==> src/rtl/kbd_pkg.sv <==
// Shared definitions for the keyboard event scheduler: event layout,
// repeat FSM encoding and default typematic timing.
package kbd_pkg;

    localparam int EV_W          = 19;
    localparam int EV_REPEAT_BIT = 18;

    localparam int DEF_DEPTH         = 8;
    localparam int DEF_REPEAT_DELAY  = 25000000;
    localparam int DEF_REPEAT_PERIOD = 1666667;
    localparam int DEF_CNT_W         = 25;

    localparam logic [1:0] ST_IDLE   = 2'd0;
    localparam logic [1:0] ST_DELAY  = 2'd1;
    localparam logic [1:0] ST_REPEAT = 2'd2;

    function automatic logic [EV_W-1:0] make_event(
        input logic       rep,
        input logic       e0,
        input logic       is_ascii,
        input logic [7:0] ascii,
        input logic [7:0] code
    );
        return {rep, e0, is_ascii, ascii, code};
    endfunction

endpackage

==> src/rtl/kbd_event_fifo.sv <==
// Synchronous FIFO with registered occupancy; head entry read combinationally.
module kbd_event_fifo #(
    parameter int DEPTH = 8,
    parameter int W     = 19
) (
    input  logic                   clk,
    input  logic                   clrn,
    input  logic                   push,
    input  logic                   pop,
    input  logic [W-1:0]           din,
    output logic [W-1:0]           dout,
    output logic                   full,
    output logic                   empty,
    output logic [$clog2(DEPTH):0] count
);

    localparam int AW = $clog2(DEPTH);

    logic [W-1:0]  mem [DEPTH];
    logic [AW-1:0] wr_ptr;
    logic [AW-1:0] rd_ptr;
    logic          do_push;
    logic          do_pop;

    assign empty   = (count == '0);
    assign full    = (count == (AW+1)'(DEPTH));
    assign do_pop  = pop & ~empty;
    // A pop frees the slot for a same-cycle push when full
    assign do_push = push & (~full | do_pop);
    assign dout    = mem[rd_ptr];

    always_ff @(posedge clk or negedge clrn) begin
        if (!clrn) begin
            wr_ptr <= '0;
            rd_ptr <= '0;
            count  <= '0;
            for (int i = 0; i < DEPTH; i++) begin
                mem[i] <= '0;
            end
        end else begin
            if (do_push) begin
                mem[wr_ptr] <= din;
                wr_ptr      <= wr_ptr + 1'b1;
            end
            if (do_pop) begin
                rd_ptr <= rd_ptr + 1'b1;
            end
            unique case ({do_push, do_pop})
                2'b10:   count <= count + 1'b1;
                2'b01:   count <= count - 1'b1;
                default: count <= count;
            endcase
        end
    end

endmodule

==> src/rtl/kbd_event_scheduler.sv <==
// Keyboard event queue with typematic auto-repeat.
// Define KBD_REPEAT_EN to compile in the repeat FSM and timer.
module kbd_event_scheduler
    import kbd_pkg::*;
#(
    parameter int DEPTH         = DEF_DEPTH,
    parameter int REPEAT_DELAY  = DEF_REPEAT_DELAY,
    parameter int REPEAT_PERIOD = DEF_REPEAT_PERIOD,
    parameter int CNT_W         = DEF_CNT_W
) (
    input  logic                   clk,
    input  logic                   clrn,
    input  logic                   key_valid,
    input  logic [7:0]             key_code,
    input  logic                   key_e0,
    input  logic [7:0]             key_ascii,
    input  logic                   key_is_ascii,
    input  logic                   key_down,
    output logic                   ev_valid,
    input  logic                   ev_ready,
    output logic [EV_W-1:0]        ev_data,
    output logic [$clog2(DEPTH):0] ev_count,
    output logic                   ovf,
    input  logic                   ovf_clr
);

    logic            full;
    logic            empty;
    logic            pop;
    logic            push;
    logic [EV_W-1:0] din;
    logic [EV_W-1:0] real_ev;

    assign real_ev  = make_event(1'b0, key_e0, key_is_ascii,
                                 key_ascii, key_code);
    assign ev_valid = ~empty;
    assign pop      = ev_valid & ev_ready;

`ifdef KBD_REPEAT_EN
    logic [1:0]        state;
    logic [CNT_W-1:0]  timer;
    logic [EV_W-2:0]   cand;
    logic              rep_fire;

    // Release in the expiry cycle suppresses the repeat
    assign rep_fire = (state != ST_IDLE) & key_down & (timer == '0);
    assign push     = key_valid | rep_fire;
    assign din      = key_valid ? real_ev : {1'b1, cand};

    always_ff @(posedge clk or negedge clrn) begin
        if (!clrn) begin
            state <= ST_IDLE;
            timer <= '0;
            cand  <= '0;
        end else if (key_valid & key_is_ascii) begin
            cand  <= real_ev[EV_REPEAT_BIT-1:0];
            timer <= CNT_W'(REPEAT_DELAY - 1);
            state <= ST_DELAY;
        end else if (key_valid) begin
            state <= ST_IDLE;
            timer <= '0;
        end else if (state != ST_IDLE) begin
            if (!key_down) begin
                state <= ST_IDLE;
                timer <= '0;
            end else if (timer == '0) begin
                timer <= CNT_W'(REPEAT_PERIOD - 1);
                state <= ST_REPEAT;
            end else begin
                timer <= timer - 1'b1;
            end
        end
    end
`else
    logic unused_ok;

    assign push      = key_valid;
    assign din       = real_ev;
    assign unused_ok = key_down ^ (REPEAT_DELAY == 0)
                     ^ (REPEAT_PERIOD == 0) ^ (CNT_W == 0);
`endif

    kbd_event_fifo #(
        .DEPTH (DEPTH),
        .W     (EV_W)
    ) u_fifo (
        .clk   (clk),
        .clrn  (clrn),
        .push  (push),
        .pop   (pop),
        .din   (din),
        .dout  (ev_data),
        .full  (full),
        .empty (empty),
        .count (ev_count)
    );

    // Only real key events count as lost; dropped repeats are silent
    always_ff @(posedge clk or negedge clrn) begin
        if (!clrn) begin
            ovf <= 1'b0;
        end else if (key_valid & full & ~pop) begin
            ovf <= 1'b1;
        end else if (ovf_clr) begin
            ovf <= 1'b0;
        end
    end

endmodule
==> config.mk <==
export PLATFORM = ihp-sg13g2
export DESIGN_NAME = kbd_event_scheduler
export DESIGN_NICKNAME = d
export VERILOG_FILES = /design/src/rtl/kbd_pkg.sv /design/src/rtl/kbd_event_fifo.sv /design/src/rtl/kbd_event_scheduler.sv
export SDC_FILE = /design/constraint.sdc
export NUM_CORES = 1
export LEC_CHECK = 0
export ABC_CLOCK_PERIOD_IN_PS = 2200
export BUFFER_PORTS_ARGS = -buffer_cell sg13g2_buf_2
export CORE_MARGIN = 25
export CORE_UTILIZATION = 40
export DETAILED_ROUTE_END_ITERATION = 8
export PLACE_DENSITY = 0.6
export SETUP_SLACK_MARGIN = 0.1
export SLEW_MARGIN = 20
export SYNTH_ARGS = -nofsm -noshare
export SYNTH_HDL_FRONTEND = slang
export SYNTH_SLANG_ARGS = --single-unit
export TNS_END_PERCENT = 100
==> constraint.sdc <==
create_clock -name clk -period 2.2 [get_ports clk]
set_input_delay 0.11 -clock clk [delete_from_list [all_inputs] [get_ports clk]]
set_output_delay 0.11 -clock clk [all_outputs]
set_load 0.01 [all_outputs]
==> ihp-sg13g2_excerpts/config.mk <==
# Excerpt of ihp-sg13g2/config.mk
# A value set with ?= is a default, which the design's own settings replace.
export DONT_USE_CELLS += \
sg13g2_lgcp_1 \
sg13g2_sighold \
sg13g2_slgcp_1 \
sg13g2_dfrbp_2
export IO_PLACER_V ?= Metal2
export IO_PLACER_H ?= Metal3
export CORE_MARGIN ?= 17.5
export PLACE_DENSITY ?= 0.65
export MIN_ROUTING_LAYER    ?= Metal2
export MAX_ROUTING_LAYER    ?= Metal5
==> ihp-sg13g2_excerpts/tech.lef <==
# Excerpt of ihp-sg13g2/lef/sg13g2_tech.lef
LAYER Metal2
  TYPE ROUTING ;
  DIRECTION VERTICAL ;
  PITCH 0.48 ;
  WIDTH 0.20 ;
END Metal2
LAYER Metal3
  TYPE ROUTING ;
  DIRECTION HORIZONTAL ;
  PITCH 0.42 ;
  WIDTH 0.20 ;
END Metal3
LAYER Metal4
  TYPE ROUTING ;
  DIRECTION VERTICAL ;
  PITCH 0.48 ;
  WIDTH 0.20 ;
END Metal4
LAYER Metal5
  TYPE ROUTING ;
  DIRECTION HORIZONTAL ;
  PITCH 0.42 ;
  WIDTH 0.20 ;
END Metal5
# Excerpt of ihp-sg13g2/lef/sg13g2_stdcell.lef
SITE CoreSite
  CLASS CORE ;
  SIZE 0.48 BY 3.78 ;
END CoreSite
==> ihp-sg13g2_excerpts/setRC.tcl <==
# Excerpt of ihp-sg13g2/setRC.tcl
# kohm/um and pF/um, for estimates until the routed wires are extracted.
set_layer_rc -layer Metal2 -resistance 2.53519E-03 -capacitance 1.69121E-04
set_layer_rc -layer Metal3 -resistance 1.54329E-03 -capacitance 1.82832E-04
set_layer_rc -layer Metal4 -resistance 6.31424E-04 -capacitance 1.66454E-04
set_layer_rc -layer Metal5 -resistance 6.84051E-04 -capacitance 8.57431E-05
set_wire_rc -signal -resistance 2.07259E-03 -capacitance 1.73072E-04
set_wire_rc -clock -resistance 2.48603E-03 -capacitance 1.44812E-04
==> ihp-sg13g2_excerpts/cells.lib <==
/* An excerpt, not the whole library; the values are those that the flow read. Cells: for some kinds
   of gate, the type with the most instances after synthesis. It also covers part of the worst setup
   path after layout. Some of that path's arcs have their delay table, in full. Further tables are
   examples, with their first few index points only. Everything else is left out. */
/* ihp-sg13g2/lib/sg13g2_stdcell_typ_1p20V_25C.lib */
library (sg13g2_stdcell_typ_1p20V_25C) {
  delay_model : table_lookup;
  capacitive_load_unit (1,pf);
  leakage_power_unit : "1pW";
  time_unit : "1ns";
  voltage_unit : "1V";
  nom_temperature : 25;
  nom_voltage : 1.2;
  operating_conditions (sg13g2_stdcell_typ_1p20V_25C) {
    process : 1;
    temperature : 25;
    voltage : 1.2;
  }
  power_lut_template (POWER_7x7ds1) {
    variable_1 : input_transition_time;
    variable_2 : total_output_net_capacitance;
  }
  lu_table_template (TIMING_DELAY_7x7ds1) {
    variable_1 : input_net_transition;
    variable_2 : total_output_net_capacitance;
  }
  power_lut_template (passive_POWER_7x1ds1) {
    variable_1 : input_transition_time;
  }
  cell (sg13g2_buf_1) {
    area : 7.2576;
    cell_leakage_power : 110.317;
    pin (X) {
      direction : "output";
      function : "A";
      timing () {
        related_pin : "A";
        timing_sense : positive_unate;
        timing_type : combinational;
        cell_rise (TIMING_DELAY_7x7ds1) {
          index_1 ("0.0186, 0.0966, 0.174, 0.3294, 0.6408, 1.263, 2.5074");
          index_2 ("0.001, 0.0234, 0.039, 0.0648, 0.108, 0.18, 0.3");
          values ( \
            "0.0497009, 0.115315, 0.158891, 0.230819, 0.350969, 0.551218, 0.884669", \
            "0.0829743, 0.149228, 0.192875, 0.26469, 0.385024, 0.585176, 0.91895", \
            "0.103788, 0.170779, 0.214343, 0.286279, 0.406452, 0.606907, 0.940268", \
            "0.132908, 0.202704, 0.246186, 0.317797, 0.437829, 0.63809, 0.971759", \
            "0.172056, 0.249008, 0.292117, 0.363637, 0.483223, 0.683356, 1.01661", \
            "0.224761, 0.315172, 0.358203, 0.429152, 0.5489, 0.747993, 1.08054", \
            "0.295565, 0.406667, 0.45348, 0.525325, 0.64542, 0.845755, 1.1786" \
          );
        }
      }
    }
    pin (A) {
      direction : "input";
      capacitance : 0.00226339;
    }
  }
  cell (sg13g2_dfrbpq_1) {
    area : 48.9888;
    cell_leakage_power : 510.516;
    pin (Q) {
      direction : "output";
      function : "IQ";
      timing () {
        related_pin : "CLK";
        timing_sense : non_unate;
        timing_type : rising_edge;
        cell_rise (TIMING_DELAY_7x7ds1) {
          index_1 ("0.0186, 0.0966, 0.174, 0.3294, 0.6408, 1.263, 2.5074");
          index_2 ("0.001, 0.0234, 0.039, 0.0648, 0.108, 0.18, 0.3");
          values ( \
            "0.156312, 0.221556, 0.264872, 0.336742, 0.456284, 0.655461, 0.98727", \
            "0.193883, 0.259702, 0.303134, 0.374646, 0.494267, 0.693571, 1.02603", \
            "0.219552, 0.28525, 0.328671, 0.400172, 0.519756, 0.718981, 1.05283", \
            "0.258003, 0.323679, 0.367198, 0.438686, 0.558207, 0.75734, 1.0894", \
            "0.313349, 0.378983, 0.422406, 0.494019, 0.613563, 0.812697, 1.14462", \
            "0.389671, 0.455303, 0.498808, 0.570266, 0.689911, 0.889149, 1.22102", \
            "0.492522, 0.55849, 0.601935, 0.673454, 0.793027, 0.992345, 1.32417" \
          );
        }
      }
    }
    pin (CLK) {
      direction : "input";
      capacitance : 0.00276968;
      internal_power () {
        rise_power (passive_POWER_7x1ds1) {
          index_1 ("0.0186, 0.0966, 0.174");
          values ( \
            "0.0110468, 0.0106605, 0.0106869" \
          );
        }
      }
    }
    pin (D) {
      direction : "input";
      capacitance : 0.00141962;
    }
    pin (RESET_B) {
      direction : "input";
      capacitance : 0.00508666;
    }
    ff (IQ,IQN) {
      clear : "RESET_B'";
      clocked_on : "CLK";
      next_state : "D";
    }
  }
  cell (sg13g2_mux2_1) {
    area : 18.144;
    cell_leakage_power : 246.339;
    pin (X) {
      direction : "output";
      function : "(!S*A0)+(S*A1)";
      timing () {
        related_pin : "A0";
        timing_sense : positive_unate;
        timing_type : combinational;
        cell_fall (TIMING_DELAY_7x7ds1) {
          index_1 ("0.0186, 0.0966, 0.174, 0.3294, 0.6408, 1.263, 2.5074");
          index_2 ("0.001, 0.0234, 0.039, 0.0648, 0.108, 0.18, 0.3");
          values ( \
            "0.0971854, 0.171616, 0.209093, 0.267538, 0.363944, 0.523848, 0.790087", \
            "0.128783, 0.204304, 0.241968, 0.300432, 0.396833, 0.557041, 0.823281", \
            "0.152721, 0.23051, 0.268471, 0.327405, 0.423886, 0.583899, 0.850116", \
            "0.188436, 0.271403, 0.310242, 0.369712, 0.466601, 0.626813, 0.893201", \
            "0.238917, 0.332161, 0.371955, 0.432103, 0.529344, 0.689808, 0.956511", \
            "0.307178, 0.415934, 0.45792, 0.520382, 0.617178, 0.778138, 1.04525", \
            "0.401057, 0.532151, 0.580746, 0.646987, 0.747363, 0.908586, 1.17439" \
          );
        }
      }
      internal_power () {
        related_pin : "S";
        rise_power (POWER_7x7ds1) {
          index_1 ("0.0186, 0.0966");
          index_2 ("0.001, 0.0234, 0.039");
          values ( \
            "0.00907677, 0.00945737, 0.00948487", \
            "0.00898543, 0.00934673, 0.00940513" \
          );
        }
      }
    }
    pin (A0) {
      direction : "input";
      capacitance : 0.00278055;
    }
    pin (A1) {
      direction : "input";
      capacitance : 0.00288461;
    }
    pin (S) {
      direction : "input";
      capacitance : 0.00505031;
    }
  }
}
==> After elaboration in Yosys (flattened, before gate mapping) <==
Index checks and enable logic that the tools add are counted.
W data, S select, Z words.
{ "totals": {"inputBits": 24, "ff_bits": 163, "out_inout_bits": 25} }
{ "op_classes": {"n_eq_ne": 3, "add_sub_neg": 4, "muxes": 9, "reduce_logical": 4, "magnitude_cmp": 3, "n_bitwise": 11} }
{ "op_table": {"columns": ["operator", "n"], "rows": [
  ["$bwmux W152", 1],
  ["$bmux W19 S3", 1],
  ["$demux W19 S3", 1],
  ["$mux W19", 3],
  ["$ge A4 B4 Y1 const B", 2],
  ["$not A3 Y4", 2],
  ["$pmux W4 S2", 1],
  ["$add A3 B1 Y3 const B", 2],
  ["$and A1 B1 Y1", 5],
  ["$add A4 B1 Y4 const B", 1],
  ["$eq A4 B4 Y1 const B", 1],
  ["$logic_not A4 Y1", 1],
  ["$lt A4 B1 Y1 const B", 1],
  ["$reduce_bool A2 Y1", 2],
  ["$sub A4 B1 Y4 const B", 1],
  ["$not A1 Y1", 3],
  ["$eq A2 B1 Y1 const B", 1],
  ["$eq A2 B2 Y1 const B", 1],
  ["$mux W1", 2],
  ["$logic_and A1 B1 Y1", 1],
  ["$or A1 B1 Y1", 1]
]} }

==> Depth between registers and ports, before layout <==
{ "logic_depth": {"word_depth": 8, "mapped_depth": 8, "mapped_depth_nobuf": 4} }

==> Modules after synthesis <==
From an unflattened synthesis, not the netlist that was laid out.
{ "hier_totals": {"cells_unflattened": 497, "area_unflattened_um2": 14090.5} }
{ "by_module_without_submodules": {"columns": ["module", "area_each_um2", "seq_area_each_um2", "instances", "cells_per_inst"], "rows": [
  ["kbd_event_fifo", 13990.7, 7936.2, 1, 490],
  ["kbd_event_scheduler", 99.8, 49.0, 1, 7]
]} }

==> Least setup slack after synthesis <==
Ideal clock, no wire load.
{ "synth_path": {"path_type": "register to register", "start": "register u_fifo.count[3]", "end": "register u_fifo.mem[141] (netlist bit)", "required_time_ns": 2.078, "slack_ns": 0.993, "arrival_ns": 1.085, "path_buffers": 4, "path_stages_with_launch": 9, "synth_period_minus_slack_ns": 1.207, "cell_sequence": "dfrbpq_1 buf_16 nor2b_2 a21o_2 buf_8 nor4_2 buf_8 buf_8 mux2_1"} }
{ "synth_via": {"elab_chain_len": 6, "word_cells_on_any_way": 8, "cone_classes": "eq/ne: 1; bitwise: 6; reduce/logical: 1"} }
{ "synth_rtl": {"columns": ["element", "line_no", "text"], "rows": [
  ["from (decl)", "kbd_event_fifo.sv:14", "output logic [$clog2(DEPTH):0] count"],
  ["from (signal assigned)", "kbd_event_fifo.sv:49", "2'b10: count <= count + 1'b1;"],
  ["from (signal assigned)", "kbd_event_fifo.sv:50", "2'b01: count <= count - 1'b1;"],
  ["from (signal assigned)", "kbd_event_fifo.sv:51", "default: count <= count;"],
  ["$logic_not A4 Y1", "kbd_event_fifo.sv:25", "assign empty = (count == '0);"],
  ["$not A1 Y1", "kbd_event_fifo.sv:27, kbd_event_scheduler.sv:36", null],
  ["$and A1 B1 Y1", "kbd_event_scheduler.sv:37", "assign pop = ev_valid & ev_ready;"],
  ["$and A1 B1 Y1", "kbd_event_fifo.sv:27", "assign do_pop = pop & ~empty;"],
  ["$or A1 B1 Y1 (*)", "kbd_event_fifo.sv:29", "assign do_push = push & (~full | do_pop);"],
  ["$and A1 B1 Y1 (*)", "kbd_event_fifo.sv:29", null],
  ["to (signal, indexed assignment)", "kbd_event_fifo.sv:42", "mem[wr_ptr] <= din;"],
  ["to (decl)", "kbd_event_fifo.sv:19", "logic [W-1:0] mem [DEPTH];"]
]} }
Every way passes the cells marked *; elsewhere a longest branch is shown, timed or not.
A chain may end at the register's enable or synchronous reset.

==> Final worst setup path <==
{ "layout_path": {"start": "register u_fifo.rd_ptr[0]", "end": "output ev_data[1]"} }
{ "layout_via": {"elab_chain_len": 4} }
{ "layout_rtl": {"columns": ["element", "line_no", "text"], "rows": [
  ["from (decl)", "kbd_event_fifo.sv:21", "logic [AW-1:0] rd_ptr;"],
  ["from (signal assigned)", "kbd_event_fifo.sv:46", "rd_ptr <= rd_ptr + 1'b1;"],
  ["$not A3 Y4 (not written as such)", "kbd_event_fifo.sv:30", "assign dout = mem[rd_ptr];"],
  ["$bmux W19 S3", "kbd_event_fifo.sv:30", null],
  ["$mux W19 (not written as such) (2 in series)", "kbd_event_fifo.sv:30", null],
  ["to (decl)", "kbd_event_scheduler.sv:21", "output logic [EV_W-1:0] ev_data,"]
]} }
No other way between the ends. The select of a mux whose other input is x is not followed.

==> The excerpt's cells in the synthesized netlist <==
{ "synth_cells_by_type": {"columns": ["cell_type", "n", "area_um2"], "rows": [
  ["dfrbpq_1", 155, 7593.3],
  ["mux2_1", 141, 2558.3],
  ["buf_1", 28, 203.2],
  ["types not in the excerpt (29)", 151, 3178.7],
  ["all cells", 475, 13533.5]
]} }

==> Worst setup path after layout, arc by arc <==
With extracted wires. A load is pins plus wire; the timer also models wire resistance, so a delay can differ from the table's value at that load.
{ "layout_path_start": {"path_type": "register to output", "launch_clock_arrival_ns": 0.3641} }
{ "layout_path_arcs": {"columns": ["cell_type", "arc", "edges", "input_wire_delay_ns", "in_slew_ns", "load_cap_pF", "arc_delay_ns"], "rows": [
  ["dfrbpq_1", "CLK->Q", "rise->rise", 0.0000, 0.0243, 0.0566, 0.3160],
  ["buf_1", "A->X", "rise->rise", 0.0008, 0.2333, 0.1008, 0.3969],
  ["mux4_1", "S0->X", "rise->fall", 0.0001, 0.4126, 0.0080, 0.3367],
  ["mux2_1", "A0->X", "fall->fall", 0.0001, 0.0593, 0.0082, 0.1377],
  ["buf_2", "A->X", "fall->fall", 0.0002, 0.0488, 0.0133, 0.0916]
]} }
{ "layout_path_end": {"arrival_ns": 1.6447, "required_time_ns": 2.0900, "slack_ns": 0.4453} }

==> impl_metrics.tcl <==
set metrics [dict create \
    status "finished with violations" \
    violations "max-fanout violations" \
    nWellTaps 0 \
    cp_max_fo 8 \
    hold_viol_final 0 \
    die_area_um2 54700 \
    die_w_um 234 \
    cts_setup_buffers 0 \
    endpoint_kind "output port" \
    drv_fanout 1 \
    pre_cts_slack_ns 0.494 \
    path_cells "buf_1, mux4_1, mux2_1, buf_2" \
    cts.path.max_buffers 3 \
    cts.sinks 155 \
    synth_flop_cell "dfrbpq_1" \
    clk_transition_reported_paths_ns 0.02 \
    cp_data_required_time_ns 2.09 \
    synthesis.instances 475 \
    metal2_length_mm 12.4 \
    instances_no_fill 608 \
    finalWorstSetupSlack_ns 0.445 \
    num_antenna_cells 0 \
    overflow 0 \
    start_util 0.407 \
    drive_gt1_frac 0.217 \
    finalSetupViolCount 0 \
    yosysTopAreaCell "dfrbpq_1" \
    rsz0062_at_grt "no" \
    drt_iter0_drc 163 \
    grt_use_total 0.0575 \
    peakVddDrop_mv 5.94 \
    period_minus_slack_ns 1.75 \
    drv_slew 0 \
    maxCapViolCount 0 \
    routed_wl_mm 23.3 \
    synth_most_common_cell "dfrbpq_1" \
    dp_hpwl_mm 16.2 \
    syn_nets 499 \
    final_cell_area_um2 15500 \
    hold_path_class "reg -> reg" \
    final.setup.tns_ns 0 \
    metal3WireLength_mm 10.7 \
    fin_util 0.465 \
    setup.worst_path.start_class "flip-flop" \
    numPortBuffers 46 \
    yosysTopAreaCellShare 0.561 \
    synthTopCellsByCount "dfrbpq_1 (155), mux2_1 (141), mux4_1 (36), buf_1 (28), mux2_2 (24)" \
    rows 48 \
    placed_cell_area_um2 13600 \
    clock_latency_ns 0.37 \
    coreArea_um2 33300 \
    avgSynthCellArea_um2 28.5 \
    synth_warnings 1 \
    ios 49 \
    worstMarginPinSlew_ns 0.654 \
    crit_type "reg -> out" \
    ys_types 32 \
    p_leak_nw 1250 \
    cts_htree_levels 5 \
    crit_path_max_incr_delay_ns 0.40 \
    routedWlPerCell_um 38.3 \
    fp.dieH_um 234 \
    grt_pass1_vias 4850 \
    cts_tree "built" \
    antenna_found_initial 0 \
    via_count 4229 \
    syn_area_um2 13500 \
    post-place-cells 531 \
    grt_pass1_wl_mm 35.4 \
    slew-limit-headroom 0.739 \
    dr.pass1.iters 4 \
    cp.arrival_ns 1.64 \
    nets 629 \
    drtAntennaViolNets 0 \
    synth_seq_cells 155 \
    synthToLayoutAreaGrowth_pct 14.3 \
    max_freq_ghz 0.570 \
    vias_per_cell 6.96 \
    grt_max_degree 17 \
    cts-root-buf "buf_8" \
    drc_errors 0 \
    skew_ns 0.00975 \
    gp_congestion 0.485 \
    p_total_mw 12.9 \
    synth.area.top_cells "dfrbpq_1 (56%), mux2_1 (19%), mux4_1 (10%)" \
    wl_metal4_um 151 \
    yosysSeqAreaShare 0.561 \
    timing.hold.ws_ns 0.314 \
    post-route-period-util 0.798 \
    cpMaxStageDelayCell "buf_1" \
    numCtsBuffers 49 \
    p_per_area_nw_per_um2 836 \
]
-- sequential cells by signal (all words and copies together), names as in the netlist --
register and flops:
ovf 1, u_fifo.count 4, u_fifo.mem 144, u_fifo.rd_ptr 3
u_fifo.wr_ptr 3
-- layer usage --
metal / GRT usage / vias to the layer above / share of wire
Metal1: - / 2163 / -
Metal2: 0.137 / 2031 / 0.53
Metal3: 0.0967 / 35 / 0.46
Metal4: 0 / 0 / 0.0065
Metal5: 0 / - / 0
-- cells by family after synthesis --
kind of cell / after synthesis / share of synthesized area
other: 1 / 0.000536
muxes: 201 / 0.326
and+or+nand+nor: 39 / 0.0302
buffers and inverters: 60 / 0.0665
DFF: 155 / 0.561
xor gates and xnor gates: 6 / 0.00644
AOI/OAI and AO/OA: 13 / 0.00951
-- layout make-up --
cell class	instances	area (um2)
inverter	5	27.2
clock inverter	5	27.2
clock buffer	49	1500
multi-input combinational	259	5030
tie	1	7.26
timing repair buffer	134	1280
sequential	155	7590
fill	1763	17800
-- where the power goes --
group          internal (mW)  switching, mW  total, mW
clock network           2.16          0.959       3.12
logic                   2.26           1.28       3.54
registers               5.74          0.537       6.27
-- placed cells by master, fill, tap and decap left out, types with 2 or more instances in the layout --
cell type and n:
mux2_2 24, dfrbpq_1 155, a21oi_1 3, nor3_1 3, nor3_2 3, buf_8 33
nand2_1 4, nand2b_1 7, a22oi_1 3, nand3_1 2, buf_1 59, o21ai_1 6
mux4_1 36, nand4_1 4, or4_1 3, mux2_1 141, buf_2 51, xnor2_1 5
dlygate4sd3_1 23, nor2_1 6, buf_16 16, inv_1 10
-- worst paths after layout --
| check | from | endpoint | slack, ns | cells after the start |
|---|---|---|---|---|
| max | u_fifo.rd_ptr[0] | ev_data[1] | 0.45 | 4 |
| min | u_fifo.mem[149] | u_fifo.mem[149] | 0.31 | 1 |
| max reg2reg | u_fifo.count[0] | u_fifo.mem[130] | 0.54 | 5 |
| min reg2reg | u_fifo.mem[149] | u_fifo.mem[149] | 0.31 | 1 |
| max in group asynchronous | clrn | u_fifo.mem[7] | 1.09 | 5 |
| min in group asynchronous | clrn | u_fifo.rd_ptr[2] | 0.38 | 2 |
-- critical path: cells and delay by family (launching register included) --
family | cells | cell delay [ns]
multiplexers | 2 | 0.48
buffers and inverters | 2 | 0.49
flip-flops | 1 | 0.32
-- timing repair --
| action | in CTS | in global routing |
|---|---|---|
| endpoints found under the setup margin | 0 | 0 |
| hold endpoints to repair | 138 | 0 |
| gates resized for setup | 0 | 0 |
| hold buffers | 23 | 0 |
Power figures use the tool's default switching activity.
